<file path="config.mk">
export PLATFORM = asap7
export DESIGN_NAME = stage_pipe_sched_flat
export DESIGN_NICKNAME = d
export VERILOG_FILES = /design/src/rtl/stage_pipe_sched_if.sv /design/src/rtl/stage_pipe_sched.sv /design/src/flat_wrapper.sv
export SDC_FILE = /design/constraint.sdc
export NUM_CORES = 1
export LEC_CHECK = 0
export ABC_CLOCK_PERIOD_IN_PS = 450
export BUFFER_PORTS_ARGS = -buffer_cell BUFx2_ASAP7_75t_R
export CAP_MARGIN = 30
export CORE_AREA = 1 1 5.1 5.3
export CORNER = WC
export CTS_BUF_LIST = BUFx16f_ASAP7_75t_R
export DETAILED_ROUTE_END_ITERATION = 12
export DIE_AREA = 0 0 6.1 6.3
export PLACE_DENSITY = 0.64
export RECOVER_POWER = 25
export SLEW_MARGIN = 20
export SYNTH_ARGS = -nofsm -noshare
export SYNTH_HDL_FRONTEND = slang
export SYNTH_SLANG_ARGS = --single-unit
</file>
<file path="constraint.sdc">
# times in ps, capacitances in fF
create_clock -name clk -period 450 [get_ports clk]
set_clock_uncertainty 5 [all_clocks]
set_input_delay 112.5 -clock clk [delete_from_list [all_inputs] [get_ports clk]]
set_output_delay 112.5 -clock clk [all_outputs]
set_load 1 [all_outputs]
</file>
<file path="src/rtl/stage_pipe_sched_if.sv">
// rtl/stage_pipe_sched_if.sv - handshake/datapath bundle between requesters, scheduler and capture/AND datapath
//
// Ports carried (WIDTH bits for operands/results, 1 bit otherwise):
//   req0_valid/req0_a/req0_b/req0_ready : requester 0 operand pair handshake
//   req1_valid/req1_a/req1_b/req1_ready : requester 1 operand pair handshake
//   dp_in1/dp_in2/dp_en1/dp_en2/dp_out  : datapath operands, capture enables, stage-2 result
//   rsp_valid/rsp_ready/rsp_id/rsp_data : in-order result handshake with owner tag
//   flush/flush_done/busy               : drain handshake and occupancy
// slave  = the scheduler; master = everything around it (requesters, datapath, consumer).
interface stage_pipe_sched_if #(
    parameter int WIDTH = 1
);
    logic             req0_valid;
    logic [WIDTH-1:0] req0_a;
    logic [WIDTH-1:0] req0_b;
    logic             req0_ready;
    logic             req1_valid;
    logic [WIDTH-1:0] req1_a;
    logic [WIDTH-1:0] req1_b;
    logic             req1_ready;
    logic [WIDTH-1:0] dp_in1;
    logic [WIDTH-1:0] dp_in2;
    logic             dp_en1;
    logic             dp_en2;
    logic [WIDTH-1:0] dp_out;
    logic             rsp_valid;
    logic             rsp_ready;
    logic             rsp_id;
    logic [WIDTH-1:0] rsp_data;
    logic             flush;
    logic             flush_done;
    logic             busy;

    modport slave (
        input  req0_valid, req0_a, req0_b,
        output req0_ready,
        input  req1_valid, req1_a, req1_b,
        output req1_ready,
        output dp_in1, dp_in2, dp_en1, dp_en2,
        input  dp_out,
        output rsp_valid, rsp_id, rsp_data,
        input  rsp_ready,
        input  flush,
        output flush_done, busy
    );

    modport master (
        output req0_valid, req0_a, req0_b,
        input  req0_ready,
        output req1_valid, req1_a, req1_b,
        input  req1_ready,
        input  dp_in1, dp_in2, dp_en1, dp_en2,
        output dp_out,
        input  rsp_valid, rsp_id, rsp_data,
        output rsp_ready,
        output flush,
        input  flush_done, busy
    );
endinterface

</file>
<file path="src/rtl/stage_pipe_sched.sv">
// rtl/stage_pipe_sched.sv - two-requester scheduler for the two-stage capture/AND datapath
//
// Ports:
//   clk  : rising-edge clock
//   rst  : asynchronous active-high reset; discards in-flight operations
//   bus  : stage_pipe_sched_if.slave (requests, datapath enables/operands, results, flush)
// Build option:
//   STAGE_PIPE_SCHED_RR_EN defined   -> round-robin between requesters on conflict
//   STAGE_PIPE_SCHED_RR_EN undefined -> requester 0 always wins a conflict
module stage_pipe_sched #(
    parameter int WIDTH = 1
) (
    input  logic                 clk,
    input  logic                 rst,
    stage_pipe_sched_if.slave    bus
);

    typedef enum logic [1:0] {
        ST_RUN   = 2'd0,
        ST_DRAIN = 2'd1,
        ST_DONE  = 2'd2
    } state_t;

    state_t state;
    state_t state_nxt;

    // Per-stage occupancy and owner tags.
    logic v1;
    logic v2;
    logic t1;
    logic t2;

    logic adv1;
    logic adv2;
    logic en1;
    logic en2;
    logic eligible;
    logic win;
    logic grant0;
    logic grant1;
    logic rsp_fire;

    // Stage 2 can take new data when empty or when its result leaves this cycle;
    // stage 1 can take new data when empty or when it moves into stage 2.
    assign adv2     = !v2 | bus.rsp_ready;
    assign en2      = v1 & adv2;
    assign adv1     = !v1 | en2;
    assign rsp_fire = v2 & bus.rsp_ready;

    // rst is folded in so the readies drop the moment reset asserts.
    assign eligible = (state == ST_RUN) & !bus.flush & adv1 & !rst;

`ifdef STAGE_PIPE_SCHED_RR_EN
    // Requester that most recently completed a handshake; 1 out of reset so
    // requester 0 wins the first conflict.
    logic last;

    // On conflict the requester other than last wins.
    assign win = bus.req1_valid & (!bus.req0_valid | !last);

    always_ff @(posedge clk or posedge rst) begin
        if (rst) begin
            last <= 1'b1;
        end else if (en1) begin
            last <= win;
        end
    end
`else
    assign win = bus.req1_valid & !bus.req0_valid;
`endif

    assign grant0 = eligible & bus.req0_valid & !win;
    assign grant1 = eligible & bus.req1_valid & win;
    assign en1    = grant0 | grant1;

    assign bus.req0_ready = grant0;
    assign bus.req1_ready = grant1;
    assign bus.dp_en1     = en1;
    assign bus.dp_en2     = en2;

    // Requester-0 operands are presented whenever requester 1 is not granted.
    assign bus.dp_in1 = rst ? '0 : (grant1 ? bus.req1_a : bus.req0_a);
    assign bus.dp_in2 = rst ? '0 : (grant1 ? bus.req1_b : bus.req0_b);

    assign bus.rsp_valid  = v2;
    assign bus.rsp_id     = t2;
    assign bus.rsp_data   = bus.dp_out;
    assign bus.busy       = v1 | v2;
    assign bus.flush_done = (state == ST_DONE);

    always_ff @(posedge clk or posedge rst) begin
        if (rst) begin
            v1 <= 1'b0;
            v2 <= 1'b0;
            t1 <= 1'b0;
            t2 <= 1'b0;
        end else begin
            v1 <= en1 | (v1 & !en2);
            v2 <= en2 | (v2 & !rsp_fire);
            if (en1) begin
                t1 <= win;
            end
            if (en2) begin
                t2 <= t1;
            end
        end
    end

    always_ff @(posedge clk or posedge rst) begin
        if (rst) begin
            state <= ST_RUN;
        end else begin
            state <= state_nxt;
        end
    end

    // The datapath keeps advancing during DRAIN; only new acceptances stop.
    always_comb begin
        state_nxt = state;
        case (state)
            ST_RUN: begin
                if (bus.flush) begin
                    state_nxt = ST_DRAIN;
                end
            end
            ST_DRAIN: begin
                if (!v1 && !v2) begin
                    state_nxt = ST_DONE;
                end
            end
            ST_DONE: begin
                if (!bus.flush) begin
                    state_nxt = ST_RUN;
                end
            end
            default: begin
                state_nxt = ST_RUN;
            end
        endcase
    end

endmodule

</file>
<file path="src/flat_wrapper.sv">
// flat-port wrapper written by rule: the top's interface ports become plain ports
module stage_pipe_sched_flat 
#(
    parameter int WIDTH = 1
)
  (clk, rst, bus_req0_valid, bus_req0_a, bus_req0_b, bus_req0_ready, bus_req1_valid, bus_req1_a, bus_req1_b, bus_req1_ready, bus_dp_in1, bus_dp_in2, bus_dp_en1, bus_dp_en2, bus_dp_out, bus_rsp_valid, bus_rsp_id, bus_rsp_data, bus_rsp_ready, bus_flush, bus_flush_done, bus_busy);
  stage_pipe_sched_if #(.WIDTH(WIDTH)) bus_i ();
  input  logic clk;
  input  logic rst;
  input wire logic [$bits(bus_i.req0_valid)-1:0] bus_req0_valid;
  input wire logic [$bits(bus_i.req0_a)-1:0] bus_req0_a;
  input wire logic [$bits(bus_i.req0_b)-1:0] bus_req0_b;
  output wire logic [$bits(bus_i.req0_ready)-1:0] bus_req0_ready;
  input wire logic [$bits(bus_i.req1_valid)-1:0] bus_req1_valid;
  input wire logic [$bits(bus_i.req1_a)-1:0] bus_req1_a;
  input wire logic [$bits(bus_i.req1_b)-1:0] bus_req1_b;
  output wire logic [$bits(bus_i.req1_ready)-1:0] bus_req1_ready;
  output wire logic [$bits(bus_i.dp_in1)-1:0] bus_dp_in1;
  output wire logic [$bits(bus_i.dp_in2)-1:0] bus_dp_in2;
  output wire logic [$bits(bus_i.dp_en1)-1:0] bus_dp_en1;
  output wire logic [$bits(bus_i.dp_en2)-1:0] bus_dp_en2;
  input wire logic [$bits(bus_i.dp_out)-1:0] bus_dp_out;
  output wire logic [$bits(bus_i.rsp_valid)-1:0] bus_rsp_valid;
  output wire logic [$bits(bus_i.rsp_id)-1:0] bus_rsp_id;
  output wire logic [$bits(bus_i.rsp_data)-1:0] bus_rsp_data;
  input wire logic [$bits(bus_i.rsp_ready)-1:0] bus_rsp_ready;
  input wire logic [$bits(bus_i.flush)-1:0] bus_flush;
  output wire logic [$bits(bus_i.flush_done)-1:0] bus_flush_done;
  output wire logic [$bits(bus_i.busy)-1:0] bus_busy;
  assign bus_i.req0_valid = bus_req0_valid;
  assign bus_i.req0_a = bus_req0_a;
  assign bus_i.req0_b = bus_req0_b;
  assign bus_req0_ready = bus_i.req0_ready;
  assign bus_i.req1_valid = bus_req1_valid;
  assign bus_i.req1_a = bus_req1_a;
  assign bus_i.req1_b = bus_req1_b;
  assign bus_req1_ready = bus_i.req1_ready;
  assign bus_dp_in1 = bus_i.dp_in1;
  assign bus_dp_in2 = bus_i.dp_in2;
  assign bus_dp_en1 = bus_i.dp_en1;
  assign bus_dp_en2 = bus_i.dp_en2;
  assign bus_i.dp_out = bus_dp_out;
  assign bus_rsp_valid = bus_i.rsp_valid;
  assign bus_rsp_id = bus_i.rsp_id;
  assign bus_rsp_data = bus_i.rsp_data;
  assign bus_i.rsp_ready = bus_rsp_ready;
  assign bus_i.flush = bus_flush;
  assign bus_flush_done = bus_i.flush_done;
  assign bus_busy = bus_i.busy;
  stage_pipe_sched #(.WIDTH(WIDTH)) u_core (.clk(clk), .rst(rst), .bus(bus_i));
endmodule
</file>
# Word-level counts from Yosys, hierarchy flattened
# Index checks and enable logic that the tools add are counted.
# totals
regBits,6
latch_bits,0
ramBits,0
mem_bits_ro,0
inputBits,11
out_inout_bits,11
elab_cells,47
mem_count,0
# op_classes
add_sub_neg,0
mul,0
div,0
n_lt_le_gt_ge,0
eq_ne,5
shift,0
muxes,8
bitwise,18
reduce_logical,11
# op_table
op,count
$and 1x1->1,12
$logic_not 1->1,8
$mux 2,3
$or 1x1->1,6
$pmux 2 s3,1
$mux 1,4
$ne 2x2->1 const B,2
$reduce_and 3->1,1
$eq 2x1->1 const B,1
$eq 2x2->1 const B,1
$logic_not 2->1,1
$ne 2x1->1 const B,1
$logic_and 1x1->1,1

# Longest topological paths before layout
# Gate-level depths: netlist of the first run.
# depth
depth_word,10
ltp_mapped,5
depth_no_buf,4

# Least setup slack after synthesis of the first run
# Ideal clock, no wire load.
# synth_timing
path_kind,register to output
startpoint,"register u_core.v2, in the netlist u_core.bus.rsp_valid"
endpoint,output bus_dp_in1
t_arrival_ps,307.3
required_ps,332.5
setup_slack_ps,25.2
stages_incl_launch_ff,5
path_buffers,0
path_cell_list,DFFASRHQNx1 OR3x1 AND5x2 NAND3x1 AO21x2
# synth_via
elab_chain_cells,10
# synth_rtl
item,line,source
from (decl),stage_pipe_sched.sv:29,logic v2;
from (signal assigned),stage_pipe_sched.sv:99,v2 <= en2 | (v2 & !rsp_fire);
$logic_not 1->1,stage_pipe_sched.sv:45,assign adv2 = !v2 | bus.rsp_ready;
$or 1x1->1,stage_pipe_sched.sv:45,
$and 1x1->1,stage_pipe_sched.sv:46,assign en2 = v1 & adv2;
$or 1x1->1,stage_pipe_sched.sv:47,assign adv1 = !v1 | en2;
$and 1x1->1 (2 in series),stage_pipe_sched.sv:51,assign eligible = (state == ST_RUN) & !bus.flush & adv1 & !rst;
$and 1x1->1 (2 in series),stage_pipe_sched.sv:73,assign grant1 = eligible & bus.req1_valid & win;
$mux 1 (2 in series),stage_pipe_sched.sv:82,assign bus.dp_in1 = rst ? '0 : (grant1 ? bus.req1_a : bus.req0_a);
to (decl),flat_wrapper.sv:18,output wire logic [$bits(bus_i.dp_in1)-1:0] bus_dp_in1;
# No other way between the ends.

# Worst setup path in the final report of the first run
# Ends and elaborated chain as after synthesis.

==> results of run 1 <==
final cells by class:
cell class	count	area, sq um	share of cell area, %
Multi-Input combinational cell	26	2.86	29.0
Sequential cell	6	2.27	23.0
Timing Repair Buffer	29	2.25	22.7
Clock buffer	3	0.962	9.75
Tap cell	30	0.875	8.86
Inverter	9	0.394	3.99
Tie cell	6	0.262	2.66
flip-flops by register name, summed over array words and instances, names as in the netlist:
register / count
u_core.bus.rsp_id: 1
u_core.bus.rsp_valid: 1
u_core.state: 2
u_core.t1: 1
u_core.v1: 1
path summary, 6_finish.rpt:
| check | end | slack (ps) |
|---|---|---|
| setup / recovery | bus_dp_in1 | -7 |
| hold / removal | u_core.t1$_DFFE_PP0P_ | 82 |
| setup reg to reg | u_core.t1$_DFFE_PP0P_ | 105 |
| hold reg to reg | u_core.t1$_DFFE_PP0P_ | 82 |
| max in group asynchronous | u_core.bus.rsp_id$_DFFE_PP0P_ | 313 |
| min in group asynchronous | u_core.state[1]$_DFFE_PP0P_ | 107 |
metal layers:
layer | vias to the layer above | GRT usage [%]
M7 | - | 0
M6 | 0 | 0
M5 | 0 | 3.26
M4 | 18 | 3.67
M3 | 29 | 7.81
M2 | 267 | 7.35
M1 | 208 | -
where the power goes:
group / internal [W] / switching [W]
combinational: 0.0000164 / 0.0000120
sequential: 0.0000185 / 0.00000396
clock: 0.0000358 / 0.00000744
total: 0.0000708 / 0.0000234
synthesized netlist by cell type:
master | n | area [sq um]
INVx1 | 8 | 0.350
DFFASRHQNx1 | 6 | 2.27
OA21x2 | 5 | 0.510
NAND2x1 | 4 | 0.350
AND2x2 | 3 | 0.262
BUFx2 | 3 | 0.219
AND4x1 | 2 | 0.204
AO21x2 | 2 | 0.204
AND2x4 | 1 | 0.146
AND4x2 | 1 | 0.117
AND5x2 | 1 | 0.292
AO21x1 | 1 | 0.0875
AOI21x1 | 1 | 0.117
INVx2 | 1 | 0.0583
NAND3x1 | 1 | 0.160
NOR2x1 | 1 | 0.0875
OAI21x1 | 1 | 0.117
OR3x1 | 1 | 0.0875
OR5x1 | 1 | 0.117
TIEHIx1 | 1 | 0.0437
repair_timing:
action                                  in CTS  in global routing
pin swaps                                    5                  0
resized for setup                            5                  1
gates cloned                                 0                  0
endpoints found under the setup margin       4                  4
setup buffers                                2                  0
stage by stage:
step	total power, W	setup TNS (ps)	instances	cell area (sq um)
floorplan	0.0000408	0	50	6.02
global placement	0.0000502	-31.2	104	8.65
detailed placement	0.0000502	-31.1	104	8.65
CTS	0.0000950	-17.6	109	9.87
global route	0.0000976	-43.4	109	9.87
finish	0.0000943	-14.3	109	9.87
worst reg2reg max path, delay by kind of cell (launching register included):
kind | cells | stage delay [ps]
simple gates | 3 | 137
flops | 1 | 90
buf+inv | 2 | 62
compound gates | 1 | 17
kinds of logic (layout without fill, tap and decap cells):
kind of cell	Yosys count	after routing	share of synthesized area [%]
compound gates	10	10	17.8
buf+inv	12	41	10.8
flops	6	6	39.2
other cells	1	6	0.754
simple gates	16	16	31.4
==> summary.md, run 1 <==
| Metric | Value |
|---|---|
| H-Tree Depth | 1 |
| Slew headroom | 79.4% |
| P_leak | 123 nW |
| Detailed placer's ending HPWL | 97.7 um |
| First-pass GRT wire length | 202 um |
| M4 WL post-DR | 15 um |
| Final hold violation count | 0 |
| R2R depth | 6 |
| Starting DRT DRC Count | 3 |
| Skew-Pair Late Insertion Delay | 47 ps |
| Core Footprint | 16.4 sq um |
| Min-Delay Path Class | reg -> reg |
| CTS max path bufs | 2 |
| Die W | 6.10 um |
| Critical Path Stages | 5 |
| M2 wire length | 39 um |
| Placer Congestion | 0.495 |
| ANT cells | 0 |
| Synthesized area | 5.80 sq um |
| Syn Area/Cell | 0.129 sq um |
| Crit path buffers/inverters | 1 |
| Vias per std cell | 4.79 |
| Root Driver | BUFx16f |
| Most frequent cells in the layout | BUFx2, INVx1, DFFASRHQNx1, TIEHIx1, OA21x2 |
| Slowest stage delay, CP | 90 ps |
| Hold depth | 1 |
| Share of layout cells above drive strength 1 | 57.0% |
| Vias in the first global route | 546 |
| Worst-path clk slew | 10 ps |
| CP Data Required Time | 333 ps |
| Delay-heaviest family, CP | simple AND/OR/NAND/NOR gates |
| Crit-path cells | OR3x1 > AND5x2 > AND4x1 > AO21x2 > BUFx3 |
| Via count | 522 |
| FILL cells | 103 |
| Register bit total from synthesis | 6 |
| Port Buf Inserts | 19 |
| Seq/Total Area, Yosys | 39.2% |
| Grt ovf | 0 |
| CP Launch Type | flop |
| MaxCap Viol Count | 0 |
| Synth warnings | 1 |
| DRC viols | 0 |
| WL per Instance | 1.08 um |
| Slew Viols, Final | 0 |
| Most common cell after layout, fill and taps aside | BUFx2 |
| M3 WL post-DR | 52 um |
| CP max stage cell | DFFASRHQNx1 |
| Outcome | finished, violations left |
| Clock buffer count from CTS | 3 |
| Largest net degree at the start of global routing | 9 |
| Final worst slack | -7.19 ps |
| Setup WS pre-CTS | -11.6 ps |
| Hold-fix buffers, CTS | 0 |
| Worst r2r src | u_core.bus.rsp_valid$_DFF_PP0_ |
| Mapped Cells | 45 |
| Gr usage total | 4.41% |
| Fin crit share | 102% |
| Final nets | 92 |
| WS Path Type | reg -> out |
| Failing checks | setup timing |
| Area delta synth->final | 70.1% |
| Worst hold slack | 82.4 ps |
| DR top layer | M5 |
| RSZ-0062 raised after global routing | yes |
| Die area | 38.4 sq um |
| Starting density of the core | 35.4% |
| Tmin final | 457 ps |
| IO Count | 22 |
| CP Launch Point | u_core.bus.rsp_valid$_DFF_PP0_ |
| Drt pass-1 iters | 2 |
| Pwr Density | 9550 nW/um^2 |
| Total wire length | 118 um |
| Number of core rows | 15 |
| Synth unique cells | 20 |
| Max Clk Rate | 2190 MHz |
| CTS tree | built |
| Final core occ | 60.2% |
| Hold path start | u_core.t1$_DFFE_PP0P_ |
| Endpoints failing setup | 2 |
| Antenna Violating Nets Remaining | 0 |
| DIE HEIGHT | 6.30 um |
| Worst-path maximum fanout | 5 |
| VDD IR max | 3.79 mV |
| Worst-Margin Slew | 66.1 ps |
| CP Data Arrival Time | 340 ps |
| CP Capture Type | output port |
| CTS sink cnt | 6 |
Note: power is estimated with default switching activity, not from simulation.
==> run 2, diff against run 1 <==
--- a/config.mk
+++ b/config.mk
@@ -5,7 +5,7 @@
 export SDC_FILE = /design/constraint.sdc
 export NUM_CORES = 1
 export LEC_CHECK = 0
-export ABC_CLOCK_PERIOD_IN_PS = 450
+export ABC_CLOCK_PERIOD_IN_PS = 430
 export BUFFER_PORTS_ARGS = -buffer_cell BUFx2_ASAP7_75t_R
 export CAP_MARGIN = 30
 export CORE_AREA = 1 1 5.1 5.3
@@ -13,6 +13,7 @@
 export CTS_BUF_LIST = BUFx16f_ASAP7_75t_R
 export DETAILED_ROUTE_END_ITERATION = 12
 export DIE_AREA = 0 0 6.1 6.3
+export GPL_TIMING_DRIVEN = 0
 export PLACE_DENSITY = 0.64
 export RECOVER_POWER = 25
 export SLEW_MARGIN = 20
==> constraint.sdc (replaced) <==
# times in ps, capacitances in fF
create_clock -name clk -period 430 [get_ports clk]
set_clock_uncertainty 5 [all_clocks]
set_input_delay 107.5 -clock clk [delete_from_list [all_inputs] [get_ports clk]]
set_output_delay 107.5 -clock clk [all_outputs]
set_load 1 [all_outputs]
==> run 2 against run 1 <==
Effect of this change:
- the run still ends with setup timing unresolved
- via count fell by 6.9%
- register-to-register slack improved by 7 ps
- largest power group unchanged
- setup slack got worse by 11 ps
- first-iteration DRC count rose to 2.7 times the previous value
==> summary.md, run 2 (synthesis gave the netlist of run 1 again) <==
| Metric | Value |
|---|---|
| Antenna Violating Nets Remaining | 0 (unchanged) |
| CP Data Required Time | 318 ps (-15 ps) |
| Worst-path clk slew | 10 ps (about the same) |
| Placed cell area | 8.28 sq um (-4.2%) |
| Outcome | finished, violations left |
| Final nets | 90 (-2.2%) |
| Grt ovf | 0 (unchanged) |
| Max Clk Rate | 2230 MHz |
| CTS max path bufs | 2 (unchanged) |
| Share of layout cells above drive strength 1 | 57.1% (+0.18 points) |
| DRC viols | 0 (unchanged) |
| Crit-path cells | OR3x1 > AND5x2 > AND4x1 > AO21x2 > BUFx3 |
| Final worst slack | -18.1 ps (-10.9 ps) |
| Failing checks | setup timing |
| Max FFs per register | 2 (unchanged) |
| Worst-Margin Slew | 70.2 ps (+4.11 ps) |
| Gr usage total | 4.51% (+0.096 points) |
| Die area | 38.4 sq um (unchanged) |
| Tmin final | 448 ps |
| Die W | 6.10 um (unchanged) |
| Core Footprint | 16.4 sq um (unchanged) |
| Area delta synth->final | 66.8% |
| MaxCap Viol Count | 0 (unchanged) |
| First-pass GRT wire length | 201 um (-0.50%) |
| CTS sink cnt | 6 (unchanged) |
| Reg with most FFs | u_core.state |
| WS Path Type | reg -> out |
| WL per Instance | 1.15 um (+6.2%) |
| VDD IR max | 2.84 mV (-25%) |
| CP max stage cell | DFFASRHQNx1 |
| Most frequent cells in the layout | BUFx2, INVx1, DFFASRHQNx1, TIEHIx1, OA21x2 |
| Starting density of the core | 35.4% (unchanged) |
| CP Data Arrival Time | 336 ps (-4 ps) |
| Port Buf Inserts | 19 (unchanged) |
| Largest net degree at the start of global routing | 10 (+1) |
| Final TNS setup | -73.4 ps (-59.1 ps) |
| Number of core rows | 15 (unchanged) |
| R2R Path End | u_core.bus.rsp_id$_DFFE_PP0P_ |
| Setup WS pre-CTS | -39.1 ps (-27.5 ps) |
| Root Driver | BUFx16f |
| Crit path buffers/inverters | 1 (unchanged) |
| Min-Delay Path Class | in -> async |
| Skew-Pair Late Insertion Delay | 47 ps (about the same) |
| Worst-path maximum fanout | 4 (-1) |
| CP Launch Type | flop |
| IO Count | 22 (unchanged) |
| Most common cell after layout, fill and taps aside | BUFx2 |
| CP Capture Type | output port |
| Via count | 486 (-6.9%) |
| Starting DRT DRC Count | 8 (+5) |
| Pwr Density | 10200 nW/um^2 (+6.8%) |
| Vias per std cell | 4.54 (-5.2%) |
| Fin crit share | 104% |
| Final hold violation count | 0 (unchanged) |
| Endpoints failing setup | 6 (+4) |
| Final Cell Area | 9.68 sq um (-1.9%) |
| Vias in the first global route | 505 (-7.5%) |
| Detailed placer's ending HPWL | 96.1 um (-1.6%) |
| ANT cells | 0 (unchanged) |
| Slowest stage delay, CP | 93 ps (+3 ps) |
| H-Tree Depth | 1 (unchanged) |
| Drt pass-1 iters | 2 (unchanged) |
| CTS tree | built |
| Total wire length | 123 um (+4.2%) |
| R2R depth | 7 (+1) |
| P_leak | 116 nW (-5.1%) |
| Placer Congestion | 0.498 (+0.63%) |
| Worst reg2reg setup slack | 112 ps (+7 ps) |
| Clock buffer count from CTS | 3 (unchanged) |
| DIE HEIGHT | 6.30 um (unchanged) |
| Slew headroom | 78.1% (-1.3 points) |
| Slew Viols, Final | 0 (unchanged) |
| Worst r2r src | u_core.v1$_DFF_PP0_ |
| RSZ-0062 raised after global routing | yes |
| Delay-heaviest family, CP | simple AND/OR/NAND/NOR gates |
run 2: cell types whose count changed in the layout (fill, tap and decap cells not counted), sizes merged:
cell,before,now
BUF,32,30
run 2: final cells by class:
type | instances | area (sq um)
Tap cell | 30 | 0.875
Multi-Input combinational cell | 26 | 2.86
Timing Repair Buffer | 24 | 1.81
Buffer | 3 | 0.219
Tie cell | 6 | 0.262
Clock buffer | 3 | 0.962
Inverter | 9 | 0.423
Fill cell | 101 | 6.72
Sequential cell | 6 | 2.27
run 2: metrics by stage:
| step | std cells | util [%] | hold slack [ps] | total power (W) |
|---|---|---|---|---|
| 3_5_place_dp | 99 | 50.5 | 82.7 | 0.0000511 |
| 4_1_cts | 106 | 58.5 | 71.7 | 0.0000987 |
| 6_report | 107 | 59.0 | 68.2 | 0.0000988 |
| 3_3_place_gp | 99 | 50.5 | 82.4 | 0.0000509 |
| 2_1_floorplan | 50 | - | 79.2 | 0.0000427 |
| 5_1_grt | 107 | 59.0 | 70.0 | 0.000102 |
run 2: worst max path at each step:
stage	start	endpoint	cells after the start
floorplan	u_core.bus.rsp_valid$_DFF_PP0_	bus_dp_in1	4
global placement	bus_rsp_ready	bus_dp_in2	6
detailed placement	bus_rsp_ready	bus_dp_in2	6
CTS	u_core.bus.rsp_valid$_DFF_PP0_	bus_dp_in2	5
global route	u_core.v1$_DFF_PP0_	bus_req0_ready	5
finish	u_core.bus.rsp_valid$_DFF_PP0_	bus_dp_in2	5
run 2: timing repair:
item,in CTS,in global routing
resized for setup,3,1
setup buffers,4,1
pin swaps,5,3
hold buffers,0,0
setup endpoints to repair,5,5
run 2: routing by layer:
metal,GRT usage (%),vias up,wire length (um)
M2,7.76,238,43
M7,0,-,0
M6,0,0,0
M1,-,204,-
M3,7.65,27,55
M5,4.24,0,12
M4,2.98,17,11
run 2: power by group:
part / internal, W / total, W / leakage [nW] / switching, W
Clock: 0.0000375 / 0.0000456 / 21.2 / 0.00000812
Sequential: 0.0000194 / 0.0000237 / 13.8 / 0.00000433
Combinational: 0.0000169 / 0.0000294 / 81.5 / 0.0000124
Total: 0.0000738 / 0.0000988 / 116 / 0.0000249
